### src/rtl/sub_seq_ctrl.sv
// Sequential nibble-serial subtractor: one 4-bit borrow-ripple slice reused LSB nibble first.
// Optional comparison flags are enabled by defining SUB_SEQ_CMP_EN.
module sub_seq_ctrl #(
  parameter int NIBBLES = 4
) (
  input  logic                   clk,
  input  logic                   rst_n,
  input  logic                   in_valid,
  output logic                   in_ready,
  input  logic [4*NIBBLES-1:0]   x,
  input  logic [4*NIBBLES-1:0]   y,
  input  logic                   abort,
  output logic                   out_valid,
  input  logic                   out_ready,
  output logic [4*NIBBLES-1:0]   d,
  output logic                   bout,
  output logic                   lt,
  output logic                   eq,
  output logic                   gt
);

  localparam int W  = 4 * NIBBLES;
  localparam int IW = (NIBBLES > 1) ? $clog2(NIBBLES) : 1;

  localparam logic [1:0] IDLE = 2'd0;
  localparam logic [1:0] RUN  = 2'd1;
  localparam logic [1:0] DONE = 2'd2;

  logic [1:0]    state_reg;
  logic [IW-1:0] idx_reg;
  logic [W-1:0]  x_reg, y_reg, d_reg, d_next;
  logic          borrow_reg, bout_reg;

  logic [3:0]    x_nib [NIBBLES];
  logic [3:0]    y_nib [NIBBLES];
  logic [3:0]    x_cur, y_cur, slice_d;
  logic [4:0]    chain;
  logic          accept, step, last_nib;

  assign accept   = (state_reg == IDLE) && in_valid && !abort;
  assign step     = (state_reg == RUN) && !abort;
  assign last_nib = (idx_reg == IW'(NIBBLES - 1));

  genvar gi;
  generate
    for (gi = 0; gi < NIBBLES; gi++) begin : g_nib
      assign x_nib[gi] = x_reg[4*gi +: 4];
      assign y_nib[gi] = y_reg[4*gi +: 4];
      // Only the nibble under the index is rewritten; the others hold.
      assign d_next[4*gi +: 4] = (idx_reg == IW'(gi)) ? slice_d : d_reg[4*gi +: 4];
    end
  endgenerate

  assign x_cur    = x_nib[idx_reg];
  assign y_cur    = y_nib[idx_reg];
  assign chain[0] = borrow_reg;

  generate
    for (gi = 0; gi < 4; gi++) begin : g_bit
      assign slice_d[gi]  = x_cur[gi] ^ y_cur[gi] ^ chain[gi];
      assign chain[gi+1]  = (~x_cur[gi] & y_cur[gi]) | (~(x_cur[gi] ^ y_cur[gi]) & chain[gi]);
    end
  endgenerate

  always_ff @(posedge clk or negedge rst_n) begin
    if (!rst_n) begin
      state_reg  <= IDLE;
      idx_reg    <= '0;
      x_reg      <= '0;
      y_reg      <= '0;
      d_reg      <= '0;
      borrow_reg <= 1'b0;
      bout_reg   <= 1'b0;
    end else begin
      case (state_reg)
        IDLE: begin
          if (accept) begin
            x_reg      <= x;
            y_reg      <= y;
            borrow_reg <= 1'b0;
            idx_reg    <= '0;
            state_reg  <= RUN;
          end
        end
        RUN: begin
          if (abort) begin
            state_reg <= IDLE;
          end else begin
            d_reg      <= d_next;
            borrow_reg <= chain[4];
            if (last_nib) begin
              bout_reg  <= chain[4];
              state_reg <= DONE;
            end else begin
              idx_reg <= idx_reg + 1'b1;
            end
          end
        end
        DONE: begin
          if (abort || out_ready) state_reg <= IDLE;
        end
        default: state_reg <= IDLE;
      endcase
    end
  end

`ifdef SUB_SEQ_CMP_EN
  logic zero_reg, lt_reg, eq_reg, gt_reg, zero_now;

  // Running zero flag: difference is zero only if every nibble came out zero.
  assign zero_now = zero_reg & (slice_d == 4'd0);

  always_ff @(posedge clk or negedge rst_n) begin
    if (!rst_n) begin
      zero_reg <= 1'b0;
      lt_reg   <= 1'b0;
      eq_reg   <= 1'b0;
      gt_reg   <= 1'b0;
    end else if (accept) begin
      zero_reg <= 1'b1;
    end else if (step) begin
      zero_reg <= zero_now;
      if (last_nib) begin
        lt_reg <= chain[4];
        eq_reg <= zero_now;
        gt_reg <= ~chain[4] & ~zero_now;
      end
    end
  end

  assign lt = lt_reg;
  assign eq = eq_reg;
  assign gt = gt_reg;
`else
  assign lt = 1'b0;
  assign eq = 1'b0;
  assign gt = 1'b0;
`endif

  assign in_ready  = (state_reg == IDLE);
  assign out_valid = (state_reg == DONE);
  assign d         = d_reg;
  assign bout      = bout_reg;

endmodule

### config.mk
export PLATFORM = asap7
export DESIGN_NAME = sub_seq_ctrl
export DESIGN_NICKNAME = d
export VERILOG_FILES = /design/src/rtl/sub_seq_ctrl.sv
export SDC_FILE = /design/constraint.sdc
export NUM_CORES = 1
export LEC_CHECK = 0
export BUFFER_PORTS_ARGS = -buffer_cell BUFx3_ASAP7_75t_R
export CORE_UTILIZATION = 61
export CORNER = TC
export CTS_CLUSTER_DIAMETER = 50
export DETAILED_ROUTE_END_ITERATION = 7
export PLACE_DENSITY = 0.89
export SLEW_MARGIN = 20
export SYNTH_ARGS = -nofsm -noshare
export SYNTH_HDL_FRONTEND = slang
export SYNTH_SLANG_ARGS = --single-unit
### constraint.sdc
# times in ps, capacitances in fF
create_clock -name clk -period 930 [get_ports clk]
set_input_delay 46.5 -clock clk [delete_from_list [all_inputs] [get_ports clk]]
set_output_delay 46.5 -clock clk [all_outputs]
set_load 2 [all_outputs]
# ---- Yosys cells after proc, flatten, opt, wreduce, memory -nomap -nowiden
# Index checks and enable logic that the tools add are counted.
dict set report word_totals {
  input_bits 37
  elab_cells 85
  regBits 54
  output_inout_bits 22
}
dict set report classes {
  reduce_logical 15
  mux 18
  n_eq_ne 10
  order_cmp 1
  bitwise 30
  add_sub_neg 1
}
# op n
set ops {}
lappend ops {{AND reduction 3 bit} 6}
lappend ops {{binary-select mux 4 bit (select 2 bit)} 2}
lappend ops {{2-to-1 mux 4 bit} 4}
lappend ops {{2-to-1 mux 2 bit} 7}
lappend ops {{NOT 1 bit} 9}
lappend ops {{bitwise AND 1 bit} 8}
lappend ops {{bitwise XOR 1 bit} 8}
lappend ops {{== test 2 bit (second input constant)} 3}
lappend ops {{one-hot mux 2 bit (3 select lines)} 1}
lappend ops {{== test 2 x 1 -> 1 bit (second input constant)} 2}
lappend ops {{zero test 2 bit} 2}
lappend ops {{!= test 2 x 1 -> 1 bit (second input constant)} 2}
lappend ops {{!= test 2 bit (second input constant)} 2}
lappend ops {{OR 1 bit} 4}
lappend ops {{one-hot mux 2 bit (2 select lines)} 1}
lappend ops {{AND reduction 4 bit} 1}
lappend ops {{>= comparator 3 bit (second input constant)} 1}
lappend ops {{!= test 3 bit (second input constant)} 1}
lappend ops {{NOT 2 -> 3 bit} 1}
lappend ops {{adder 2 x 1 -> 2 bit (second input constant)} 1}
lappend ops {{logical AND 1 bit} 2}
lappend ops {{2-to-1 mux 1 bit} 2}
lappend ops {{one-hot mux 1 bit (2 select lines)} 1}
lappend ops {{AND reduction 2 bit} 1}
lappend ops {{3 further kinds} 3}

# ---- Depth between registers and ports, before layout
# Gate-level depths: netlist of the first run.
dict set report depth {
  ltp_word 16
  depth_mapped 15
  mapped_depth_nobuf 13
}

# ---- Least setup slack after synthesis of the first run
# Ideal clock, no wire load.
dict set report synth_path {
  kind {register to register}
  from {reg idx_reg[1]}
  to {reg d_reg[7] (netlist: d[7])}
  period_less_slack_ps 441.8
  n_path_buf 1
  path_slack_ps 488.2
  setup_time_ps 18.8
  stages_incl_launch_ff 14
  arrival_time_ps 423.0
  t_required_ps 911.2
  path_cell_list {DFFASRHQNx1 -> INVx1 -> BUFx2 -> OA211x2 -> AO21x1 -> FAx1 -> INVx1 -> FAx1 -> INVx1 -> FAx1 -> INVx1 -> FAx1 -> AND5x1 -> AO21x2}
}
dict set report synth_via {
  elab_chain_len 13
  elab_cells_between_ends 29
  classes_between {eq/ne: 1; mux: 6; bitwise: 21; reduce/logical: 1}
}
# item line_no
set synth_rtl {}
lappend synth_rtl {{start, declared} 30} ;# logic [IW-1:0] idx_reg;
lappend synth_rtl {{start signal, assigned} 95} ;# idx_reg <= idx_reg + 1'b1;
lappend synth_rtl {{NOT 2 -> 3 bit (implied by the code) *} {54, 55}}
lappend synth_rtl {{binary-select mux 4 bit (select 2 bit), on equally long branches} {54, 55}}
lappend synth_rtl {{2-to-1 mux 4 bit, on equally long branches (2 in a row)} {54, 55}}
lappend synth_rtl {{bitwise XOR 1 bit} 61} ;# assign chain[gi+1] = (~x_cur[gi] & y_cur[gi]) | (~(x_cur[gi] ^ y_cur[gi]) & chain[gi]);
lappend synth_rtl {{NOT 1 bit} 61}
lappend synth_rtl {{bitwise AND 1 bit} 61}
lappend synth_rtl {{OR 1 bit} 61}
lappend synth_rtl {{bitwise AND 1 bit} 61}
lappend synth_rtl {{OR 1 bit} 61}
lappend synth_rtl {{bitwise AND 1 bit} 61}
lappend synth_rtl {{OR 1 bit} 61}
lappend synth_rtl {{bitwise XOR 1 bit *} 60} ;# assign slice_d[gi] = x_cur[gi] ^ y_cur[gi] ^ chain[gi];
lappend synth_rtl {{via slice_d[3]} 36} ;# logic [3:0] x_cur, y_cur, slice_d;
lappend synth_rtl {{end signal, assigned} 89} ;# d_reg <= d_next;
lappend synth_rtl {{end, declared} 31} ;# logic [W-1:0] x_reg, y_reg, d_reg, d_next;
# The timed path passes the listed nets; every way through them passes the cells marked *. The select of a mux whose other input is x is not followed.
# A chain may end at the register's enable or synchronous reset.

# ---- Worst setup path in the final report of the first run
# Ends and elaborated chain as after synthesis.

==> impl_metrics.prom, run 1 <==
# TYPE chip_impl_metric gauge
chip_impl_metric{name="avgViaCountPerCell",unit=""} 6.63
chip_impl_metric{name="worst_ep_arrival",unit="ps"} 614
chip_impl_metric{name="power_switching_share",unit="%"} 38.6
chip_impl_metric{name="via_count",unit=""} 3058
chip_impl_metric{name="m4WireLength",unit="microns"} 114
chip_impl_metric{name="worst_clock_skew",unit="ps"} 7.05
chip_impl_metric{name="worst_setup_hold_path_clk_slew",unit="ps"} 46
chip_impl_metric{name="fp.dieH",unit="microns"} 10.4
chip_impl_metric{name="global_route.usage.m4",unit="%"} 3.25
chip_impl_metric{name="synthesis.area_per_instance",unit="sq um"} 0.139
chip_impl_metric{name="fillers",unit=""} 331
chip_impl_metric{name="htree_levels",unit=""} 2
chip_impl_metric{name="critPathMaxFanout",unit=""} 25
chip_impl_metric{name="setup_total_negative_slack",unit="ps"} 0
chip_impl_metric{name="finalHoldViolCount",unit=""} 0
chip_impl_metric{name="die_area",unit="sq um"} 108
chip_impl_metric{name="area.growth.synth_to_final",unit="%"} 17.1
chip_impl_metric{name="synth_cells",unit=""} 310
chip_impl_metric{name="worst_skew_pair.late_latency",unit="ps"} 58
chip_impl_metric{name="relSlewSlack",unit="%"} 45.9
chip_impl_metric{name="wl",unit="microns"} 777
chip_impl_info{name="ys.flop_type",value="DFFASRHQNx1"} 1
chip_impl_metric{name="drcViolationCount",unit=""} 0
chip_impl_metric{name="final_max_slew_viol_count",unit=""} 0
chip_impl_metric{name="netlist-cell-type-count",unit=""} 27
chip_impl_metric{name="number_of_global_route_vias_before_repair",unit=""} 2847
chip_impl_metric{name="die_x",unit="microns"} 10.4
chip_impl_metric{name="cts.repair.resized",unit=""} 0
chip_impl_metric{name="grt_util_m3",unit="%"} 17.3
chip_impl_metric{name="yosys_register_bits",unit=""} 54
chip_impl_metric{name="drt-wirelength-per-cell",unit="microns"} 1.69
chip_impl_metric{name="ctsHoldBuffers",unit=""} 0
chip_impl_metric{name="cellLeakagePower",unit="nW"} 31.9
chip_impl_metric{name="io_pins",unit=""} 59
chip_impl_metric{name="routability_congestion",unit=""} 0.565
chip_impl_metric{name="cts_post_setup_buffers_inserted",unit=""} 0
chip_impl_metric{name="power_share_of_the_combinational_group",unit="%"} 49.5
chip_impl_info{name="cell_by_cell_listing_of_the_critical_path",value="INVx1 > OA211x2 > AO21x1 > FAx1 > INVx1 > FAx1 > INVx1 > FAx1 > INVx1 > FAx1 > AND5x1 > AO21x2"} 1
chip_impl_metric{name="detailroute.wirelength.m3",unit="microns"} 370
chip_impl_metric{name="cts_max_path_buffers",unit=""} 2
chip_impl_metric{name="grt_remaining_overflow",unit=""} 0
chip_impl_metric{name="p_clk_share",unit="%"} 12.6
chip_impl_metric{name="antenna_cells",unit=""} 0
chip_impl_metric{name="placeableCoreArea",unit="sq um"} 67.8
chip_impl_metric{name="grt_pass1_wl",unit="mm"} 1.29
chip_impl_metric{name="drt_iter0_markers",unit=""} 81
chip_impl_metric{name="layout_cell_share_with_drive_strength_beyond_1",unit="%"} 32.7
chip_impl_metric{name="placement.io_buffers",unit=""} 55
chip_impl_metric{name="setup_viol",unit=""} 0
chip_impl_info{name="critPathKind",value="register to register"} 1
chip_impl_metric{name="placed_area",unit="sq um"} 49.6
chip_impl_metric{name="synthArstFlopShare",unit="%"} 100
chip_impl_metric{name="worst-slew-pin-transition",unit="ps"} 173
chip_impl_metric{name="initial_utilization",unit="%"} 63.5
chip_impl_metric{name="cts_sinks",unit=""} 54
chip_impl_metric{name="grt_overall_usage",unit="%"} 8.96
chip_impl_metric{name="fin_nets",unit=""} 441
chip_impl_metric{name="detail_route.wirelength.m2",unit="microns"} 256
chip_impl_metric{name="min_period_over_period",unit="%"} 61.3
chip_impl_info{name="clockRootBuffer",value="BUFx2"} 1
chip_impl_metric{name="dp_hpwl",unit="microns"} 566
chip_impl_info{name="critical_path.startpoint_type",value="register"} 1
chip_impl_metric{name="worst_ep_required_time",unit="ps"} 974
chip_impl_metric{name="holdPathStages",unit=""} 3
chip_impl_metric{name="synth_warnings",unit=""} 1
chip_impl_metric{name="worst_r2r_path_depth",unit=""} 12
chip_impl_metric{name="power_frac_seq",unit="%"} 37.9
chip_impl_info{name="cp_top_family",value="adder cells"} 1
chip_impl_metric{name="critical_path.n_buffers_inverters",unit=""} 4
chip_impl_metric{name="timing.fmax",unit="MHz"} 1750
chip_impl_metric{name="yosysSeqAreaShare",unit="%"} 47.5
chip_impl_info{name="rsz0062_at_grt",value="no"} 1
chip_impl_metric{name="power_density_over_cell_area",unit="nW/um^2"} 5470
chip_impl_metric{name="netlist_area_before_placement",unit="sq um"} 43.1
chip_impl_metric{name="post-route-min-period",unit="ps"} 570
chip_impl_metric{name="netSwitchingPower",unit="W"} 0.000107
chip_impl_info{name="gr-max-usage-layer",value="M2"} 1
chip_impl_info{name="crit_slowest_cell",value="DFFASRHQNx1"} 1
chip_impl_metric{name="clock_buffers_created_by_tritoncts",unit=""} 5
chip_impl_metric{name="ant_nets",unit=""} 0
chip_impl_metric{name="depth_of_the_critical_timing_path_with_buffers_and_inverters_included",unit=""} 12
chip_impl_metric{name="maximum_number_of_pins_on_one_net_before_global_route_repair",unit=""} 55
chip_impl_metric{name="groute.layer.m2.usage",unit="%"} 20.6
chip_impl_metric{name="final_cell_area",unit="sq um"} 50.4
chip_impl_info{name="worst_hold_path_type",value="primary input to register"} 1
chip_impl_metric{name="ir_drop",unit="V"} 0.00162
chip_impl_metric{name="slowest_delay",unit="ps"} 133
chip_impl_metric{name="drv.max_cap_violation_count",unit=""} 0
chip_impl_info{name="tritoncts",value="done"} 1
chip_impl_info{name="status",value="finished clean"} 1
chip_impl_info{name="timing.critical_path.to_type",value="register"} 1
chip_impl_metric{name="row_count",unit=""} 30
chip_impl_metric{name="drt_pre_antenna_iters",unit=""} 4
chip_impl_metric{name="internal_power",unit="W"} 0.000169
cells by family after synthesis:
family,synth area share (%)
fa+ha+maj,1.90
buf+inv,12.1
simple gates,19.8
compound gates,18.5
flops,47.5
other cells,0.203
synth_stat cells, types with 2 or more instances:
library cell,count,area [sq um]
OA211x2,13,1.52
AND5x1,8,0.933
OA21x2,9,0.919
AND4x1,33,3.37
INVx2,2,0.117
BUFx6f,6,0.875
BUFx2,20,1.46
OR5x1,5,0.583
OAI22x1,2,0.292
NOR2x1,11,0.962
AND2x2,5,0.437
AO21x2,34,3.47
AO21x1,16,1.40
FAx1,4,0.816
OR3x1,2,0.175
INVx1,57,2.49
DFFASRHQNx1,54,20.5
BUFx3,3,0.262
OR4x1,6,0.612
NAND2x1,13,1.14
path summary, 6_finish.rpt:
kind | from | endpoint | slack [ps]
setup / recovery | idx_reg[1] | d[7] | 360
hold / removal | out_ready | state_reg[1] | 4
setup reg to reg | idx_reg[1] | d[7] | 360
hold reg to reg | borrow_reg | borrow_reg | 58
max in group asynchronous | rst_n | x_reg[5] | 881
min in group asynchronous | rst_n | bout | 6
power by group through the flow:
stage / clock, W / combinational, W / sequential (W)
floorplan: 0 / 0.000113 / 0.000101
global placement: 0 / 0.000135 / 0.000106
finish: 0.0000348 / 0.000137 / 0.000105
detailed placement: 0 / 0.000136 / 0.000107
CTS: 0.0000349 / 0.000137 / 0.000104
global route: 0.0000363 / 0.000143 / 0.000106
tightest hold or removal path: stages:
cell,delay [ps]
BUFx3,12
NOR2x1,7
AO21x1,19
stage by stage:
step / utilization, % / std cells / hold slack (ps) / power [W] / worst slack [ps]
finish: 74.4 / 461 / 3.97 / 0.000276 / 360
global route: 74.4 / 461 / 3.83 / 0.000285 / 341
CTS: 74.4 / 461 / 3.43 / 0.000276 / 370
detailed placement: 73.2 / 453 / 58.8 / 0.000243 / 376
global placement: 73.2 / 453 / 59.2 / 0.000241 / 386
floorplan: - / 365 / 25.3 / 0.000215 / 488
per-layer routing:
| layer | share of wire (%) | up-vias |
|---|---|---|
| M7 | 0 | - |
| M6 | 0 | 0 |
| M5 | 4.5 | 0 |
| M4 | 15 | 35 |
| M3 | 48 | 259 |
| M2 | 33 | 1593 |
| M1 | - | 1171 |
layout by cell type (no fill, tap or decap):
cell and instances:
INVx1 57, BUFx3 57, DFFASRHQNx1 54, TIEHIx1 54, AO21x2 34, AND4x1 33
AO21x1 16, NAND2x1 13, OA211x2 13, NOR2x1 11, OA21x2 9, AND5x1 8
OR4x1 6, BUFx2 6, AND2x2 5, OR5x1 5, FAx1 4, TIELOx1 3
INVx2 2, OR3x1 2, OAI22x1 2, OR4x2 1, AND4x2 1, AOI22x1 1
OA31x2 1, AND3x1 1, BUFx8 1, BUFx10 1
layout make-up:
cell class / count / area, sq um / share of cell area, %
Inverter: 59 / 2.61 / 5.17
Clock buffer: 8 / 0.816 / 1.62
Tap cell: 60 / 1.75 / 3.47
Timing Repair Buffer: 57 / 4.99 / 9.89
Tie cell: 57 / 2.49 / 4.94
Multi-Input combinational cell: 166 / 17.3 / 34.3
Sequential cell: 54 / 20.5 / 40.6
Note: power is estimated with default switching activity, not from simulation.
==> run 2, diff against run 1 <==
Settings changed: CORE_UTILIZATION 61 to 57, PLACE_DENSITY 0.89 to 0.84.
Clock period 930 ps to 552 ps, I/O delays scaled along.
==> run 2 against run 1 <==
  * Flip-flop and latch count unchanged
  * Non-clock buffer count up 38
  * Sequential power up 62%
  * Critical endpoint unchanged
  * Clock power up 78%
  * Maximum frequency up 18%
  * Clock-buffer cell count unchanged
  * Register-to-register slack worse by 290 ps
  * Die area up 5.7%
  * Setup slack worse by 290 ps
  * Critical path depth up 1
  * Utilization down 0.52 points
  * Power up 72%
==> impl_metrics.prom, run 2 (same netlist as run 1, synthesis figures left out) <==
# TYPE chip_impl_metric gauge
chip_impl_metric{name="final_max_slew_viol_count",unit=""} 0
chip_impl_metric{name="io_pins",unit=""} 59
chip_impl_metric{name="fp.dieH",unit="microns"} 10.7
chip_impl_metric{name="worst_r2r_path_depth",unit=""} 13
chip_impl_metric{name="final.hold.worst_slack",unit="ps"} 2.88
chip_impl_info{name="critPathMostFrequentCell",value="FAx1"} 1
chip_impl_metric{name="reg_to_reg_slack_setup",unit="ps"} 67
chip_impl_metric{name="cellLeakagePower",unit="nW"} 34.8
chip_impl_metric{name="grt_pass1_wl",unit="mm"} 1.36
chip_impl_metric{name="global_route.usage.m4",unit="%"} 3.21
chip_impl_info{name="critPathKind",value="register to register"} 1
chip_impl_info{name="crit_slowest_cell",value="DFFASRHQNx1"} 1
chip_impl_metric{name="worst-slew-pin-transition",unit="ps"} 162
chip_impl_metric{name="drcViolationCount",unit=""} 0
chip_impl_metric{name="die_area",unit="sq um"} 114
chip_impl_metric{name="worst_clock_skew",unit="ps"} 7.08
chip_impl_info{name="critical_path.endpoint",value="d[7]"} 1
chip_impl_info{name="crit_path_start",value="idx_reg[0]"} 1
chip_impl_metric{name="finalHoldViolCount",unit=""} 0
chip_impl_metric{name="die_x",unit="microns"} 10.7
chip_impl_metric{name="maximum_number_of_pins_on_one_net_before_global_route_repair",unit=""} 55
chip_impl_info{name="gr-max-usage-layer",value="M2"} 1
chip_impl_metric{name="cts.repair.resized",unit=""} 0
chip_impl_metric{name="row_count",unit=""} 31
chip_impl_metric{name="power_density_over_cell_area",unit="nW/um^2"} 8910
chip_impl_info{name="rsz0062_at_grt",value="no"} 1
chip_impl_metric{name="via_count",unit=""} 3273
chip_impl_metric{name="post-route-min-period",unit="ps"} 485
chip_impl_metric{name="ant_nets",unit=""} 0
chip_impl_metric{name="layout_cell_share_with_drive_strength_beyond_1",unit="%"} 38.5
chip_impl_metric{name="critPathMaxFanout",unit=""} 25
chip_impl_metric{name="worst_ep_arrival",unit="ps"} 535
chip_impl_metric{name="dp.cells",unit=""} 457
chip_impl_metric{name="ctsHoldBuffers",unit=""} 35
chip_impl_metric{name="min_period_over_period",unit="%"} 87.9
chip_impl_metric{name="htree_levels",unit=""} 2
chip_impl_metric{name="drt_pre_antenna_iters",unit=""} 4
chip_impl_metric{name="drt_iter0_markers",unit=""} 59
chip_impl_metric{name="number_of_non_filler_instances_in_the_completed_layout",unit=""} 501
chip_impl_info{name="tritoncts",value="done"} 1
chip_impl_metric{name="avgViaCountPerCell",unit=""} 6.53
chip_impl_metric{name="number_of_global_route_vias_before_repair",unit=""} 3088
chip_impl_metric{name="slowest_delay",unit="ps"} 95
chip_impl_metric{name="placeableCoreArea",unit="sq um"} 72.3
chip_impl_metric{name="worst_setup_hold_path_clk_slew",unit="ps"} 47
chip_impl_info{name="timing.rr.start",value="idx_reg[0]"} 1
chip_impl_metric{name="cts_max_path_buffers",unit=""} 2
chip_impl_metric{name="area.growth.synth_to_final",unit="%"} 24.0
chip_impl_info{name="reg2reg_to",value="d[7]"} 1
chip_impl_info{name="timing.critical_path.to_type",value="register"} 1
chip_impl_metric{name="detail_route.wirelength.m2",unit="microns"} 259
chip_impl_info{name="layout.cells.most_common",value="BUFx3"} 1
chip_impl_metric{name="fin_nets",unit=""} 479
chip_impl_info{name="clockRootBuffer",value="BUFx2"} 1
chip_impl_metric{name="multiInputGateArea",unit="sq um"} 17.3
chip_impl_info{name="status",value="finished clean"} 1
chip_impl_metric{name="cts_post_setup_buffers_inserted",unit=""} 0
chip_impl_metric{name="placement.io_buffers",unit=""} 55
chip_impl_metric{name="drv.max_cap_violation_count",unit=""} 0
chip_impl_info{name="critical_path.startpoint_type",value="register"} 1
chip_impl_metric{name="worst_skew_pair.late_latency",unit="ps"} 59
chip_impl_metric{name="routability_congestion",unit=""} 0.547
chip_impl_metric{name="regArea",unit="sq um"} 20.5
chip_impl_info{name="final_cell_mix",value="BUFx3 (58), INVx1 (57), DFFASRHQNx1 (54), TIEHIx1 (54), BUFx2 (41)"} 1
chip_impl_metric{name="dp_hpwl",unit="microns"} 586
chip_impl_metric{name="setup_total_negative_slack",unit="ps"} 0
chip_impl_metric{name="detailroute.wirelength.m3",unit="microns"} 408
chip_impl_metric{name="groute.layer.m2.usage",unit="%"} 20.2
chip_impl_metric{name="drt-wirelength-per-cell",unit="microns"} 1.63
chip_impl_metric{name="initial_utilization",unit="%"} 59.6
chip_impl_metric{name="antenna_cells",unit=""} 0
chip_impl_metric{name="clock_buffers_created_by_tritoncts",unit=""} 5
chip_impl_metric{name="grt_util_m3",unit="%"} 19.0
chip_impl_metric{name="ir_drop",unit="V"} 0.00244
chip_impl_metric{name="timing.fmax",unit="MHz"} 2060
chip_impl_metric{name="fillers",unit=""} 356
chip_impl_metric{name="cts_sinks",unit=""} 54
chip_impl_metric{name="grt_overall_usage",unit="%"} 9.21
chip_impl_metric{name="m4WireLength",unit="microns"} 116
chip_impl_metric{name="worst_ep_required_time",unit="ps"} 602
chip_impl_metric{name="wl",unit="microns"} 819
chip_impl_metric{name="placed_area",unit="sq um"} 49.9
chip_impl_metric{name="grt_remaining_overflow",unit=""} 0
chip_impl_metric{name="setup_viol",unit=""} 0
chip_impl_info{name="worst_hold_path_type",value="primary input to async pin"} 1
chip_impl_metric{name="relSlewSlack",unit="%"} 49.3
chip_impl_info{name="cell_by_cell_listing_of_the_critical_path",value="BUFx6f > NAND2x1 > OA211x2 > AO21x1 > FAx1 > INVx1 > FAx1 > INVx1 > FAx1 > INVx1 > FAx1 > AND5x1 > AO21x2"} 1
chip_impl_metric{name="final_cell_area",unit="sq um"} 53.4
run 2: worst min-delay path by stage:
| stage | startpoint | endpoint |
|---|---|---|
| floorplan | rst_n | borrow_reg |
| global placement | out_ready | state_reg[1] |
| detailed placement | out_ready | state_reg[1] |
| CTS | out_ready | state_reg[1] |
| global route | abort | state_reg[1] |
| finish | rst_n | d[14] |
run 2: per-stage QoR:
stage          worst slack (ps)  power [W]  util, %
6_report                   67.0   0.000476     73.9
5_1_grt                    46.3   0.000493     73.9
4_1_cts                    66.4   0.000476     73.8
3_5_place_dp               70.0   0.000413     69.0
3_3_place_gp               77.1   0.000409     69.0
2_1_floorplan               110   0.000362        -
run 2: area by class of cell:
class | instances | share of cell area, %
Clock buffer | 8 | 1.66
Inverter | 59 | 4.89
Timing Repair Buffer | 95 | 14.7
Sequential cell | 54 | 38.3
Tie cell | 57 | 4.67
Tap cell | 62 | 3.38
Multi-Input combinational cell | 166 | 32.4
run 2: power by group:
part / internal, W / leakage, nW / switching, W / total [W]
Sequential: 0.000152 / 9.21 / 0.0000181 / 0.000170
Clock: 0.0000274 / 1.06 / 0.0000344 / 0.0000618
Combinational: 0.000114 / 24.5 / 0.000130 / 0.000244
run 2: layer usage:
| layer | share of wire, % | vias to the layer above |
|---|---|---|
| M5 | 4.2 | 0 |
| M4 | 14 | 43 |
| M6 | 0 | 0 |
| M1 | - | 1247 |
| M2 | 32 | 1706 |
| M7 | 0 | - |
| M3 | 50 | 277 |
run 2: worst max-delay path: cells and delay by family, from the launching register on:
family	cells	cell delay, ps
buf+inv	4	93
fa+ha+maj	4	143
simple gates	2	63
compound gates	3	80
flops	1	95
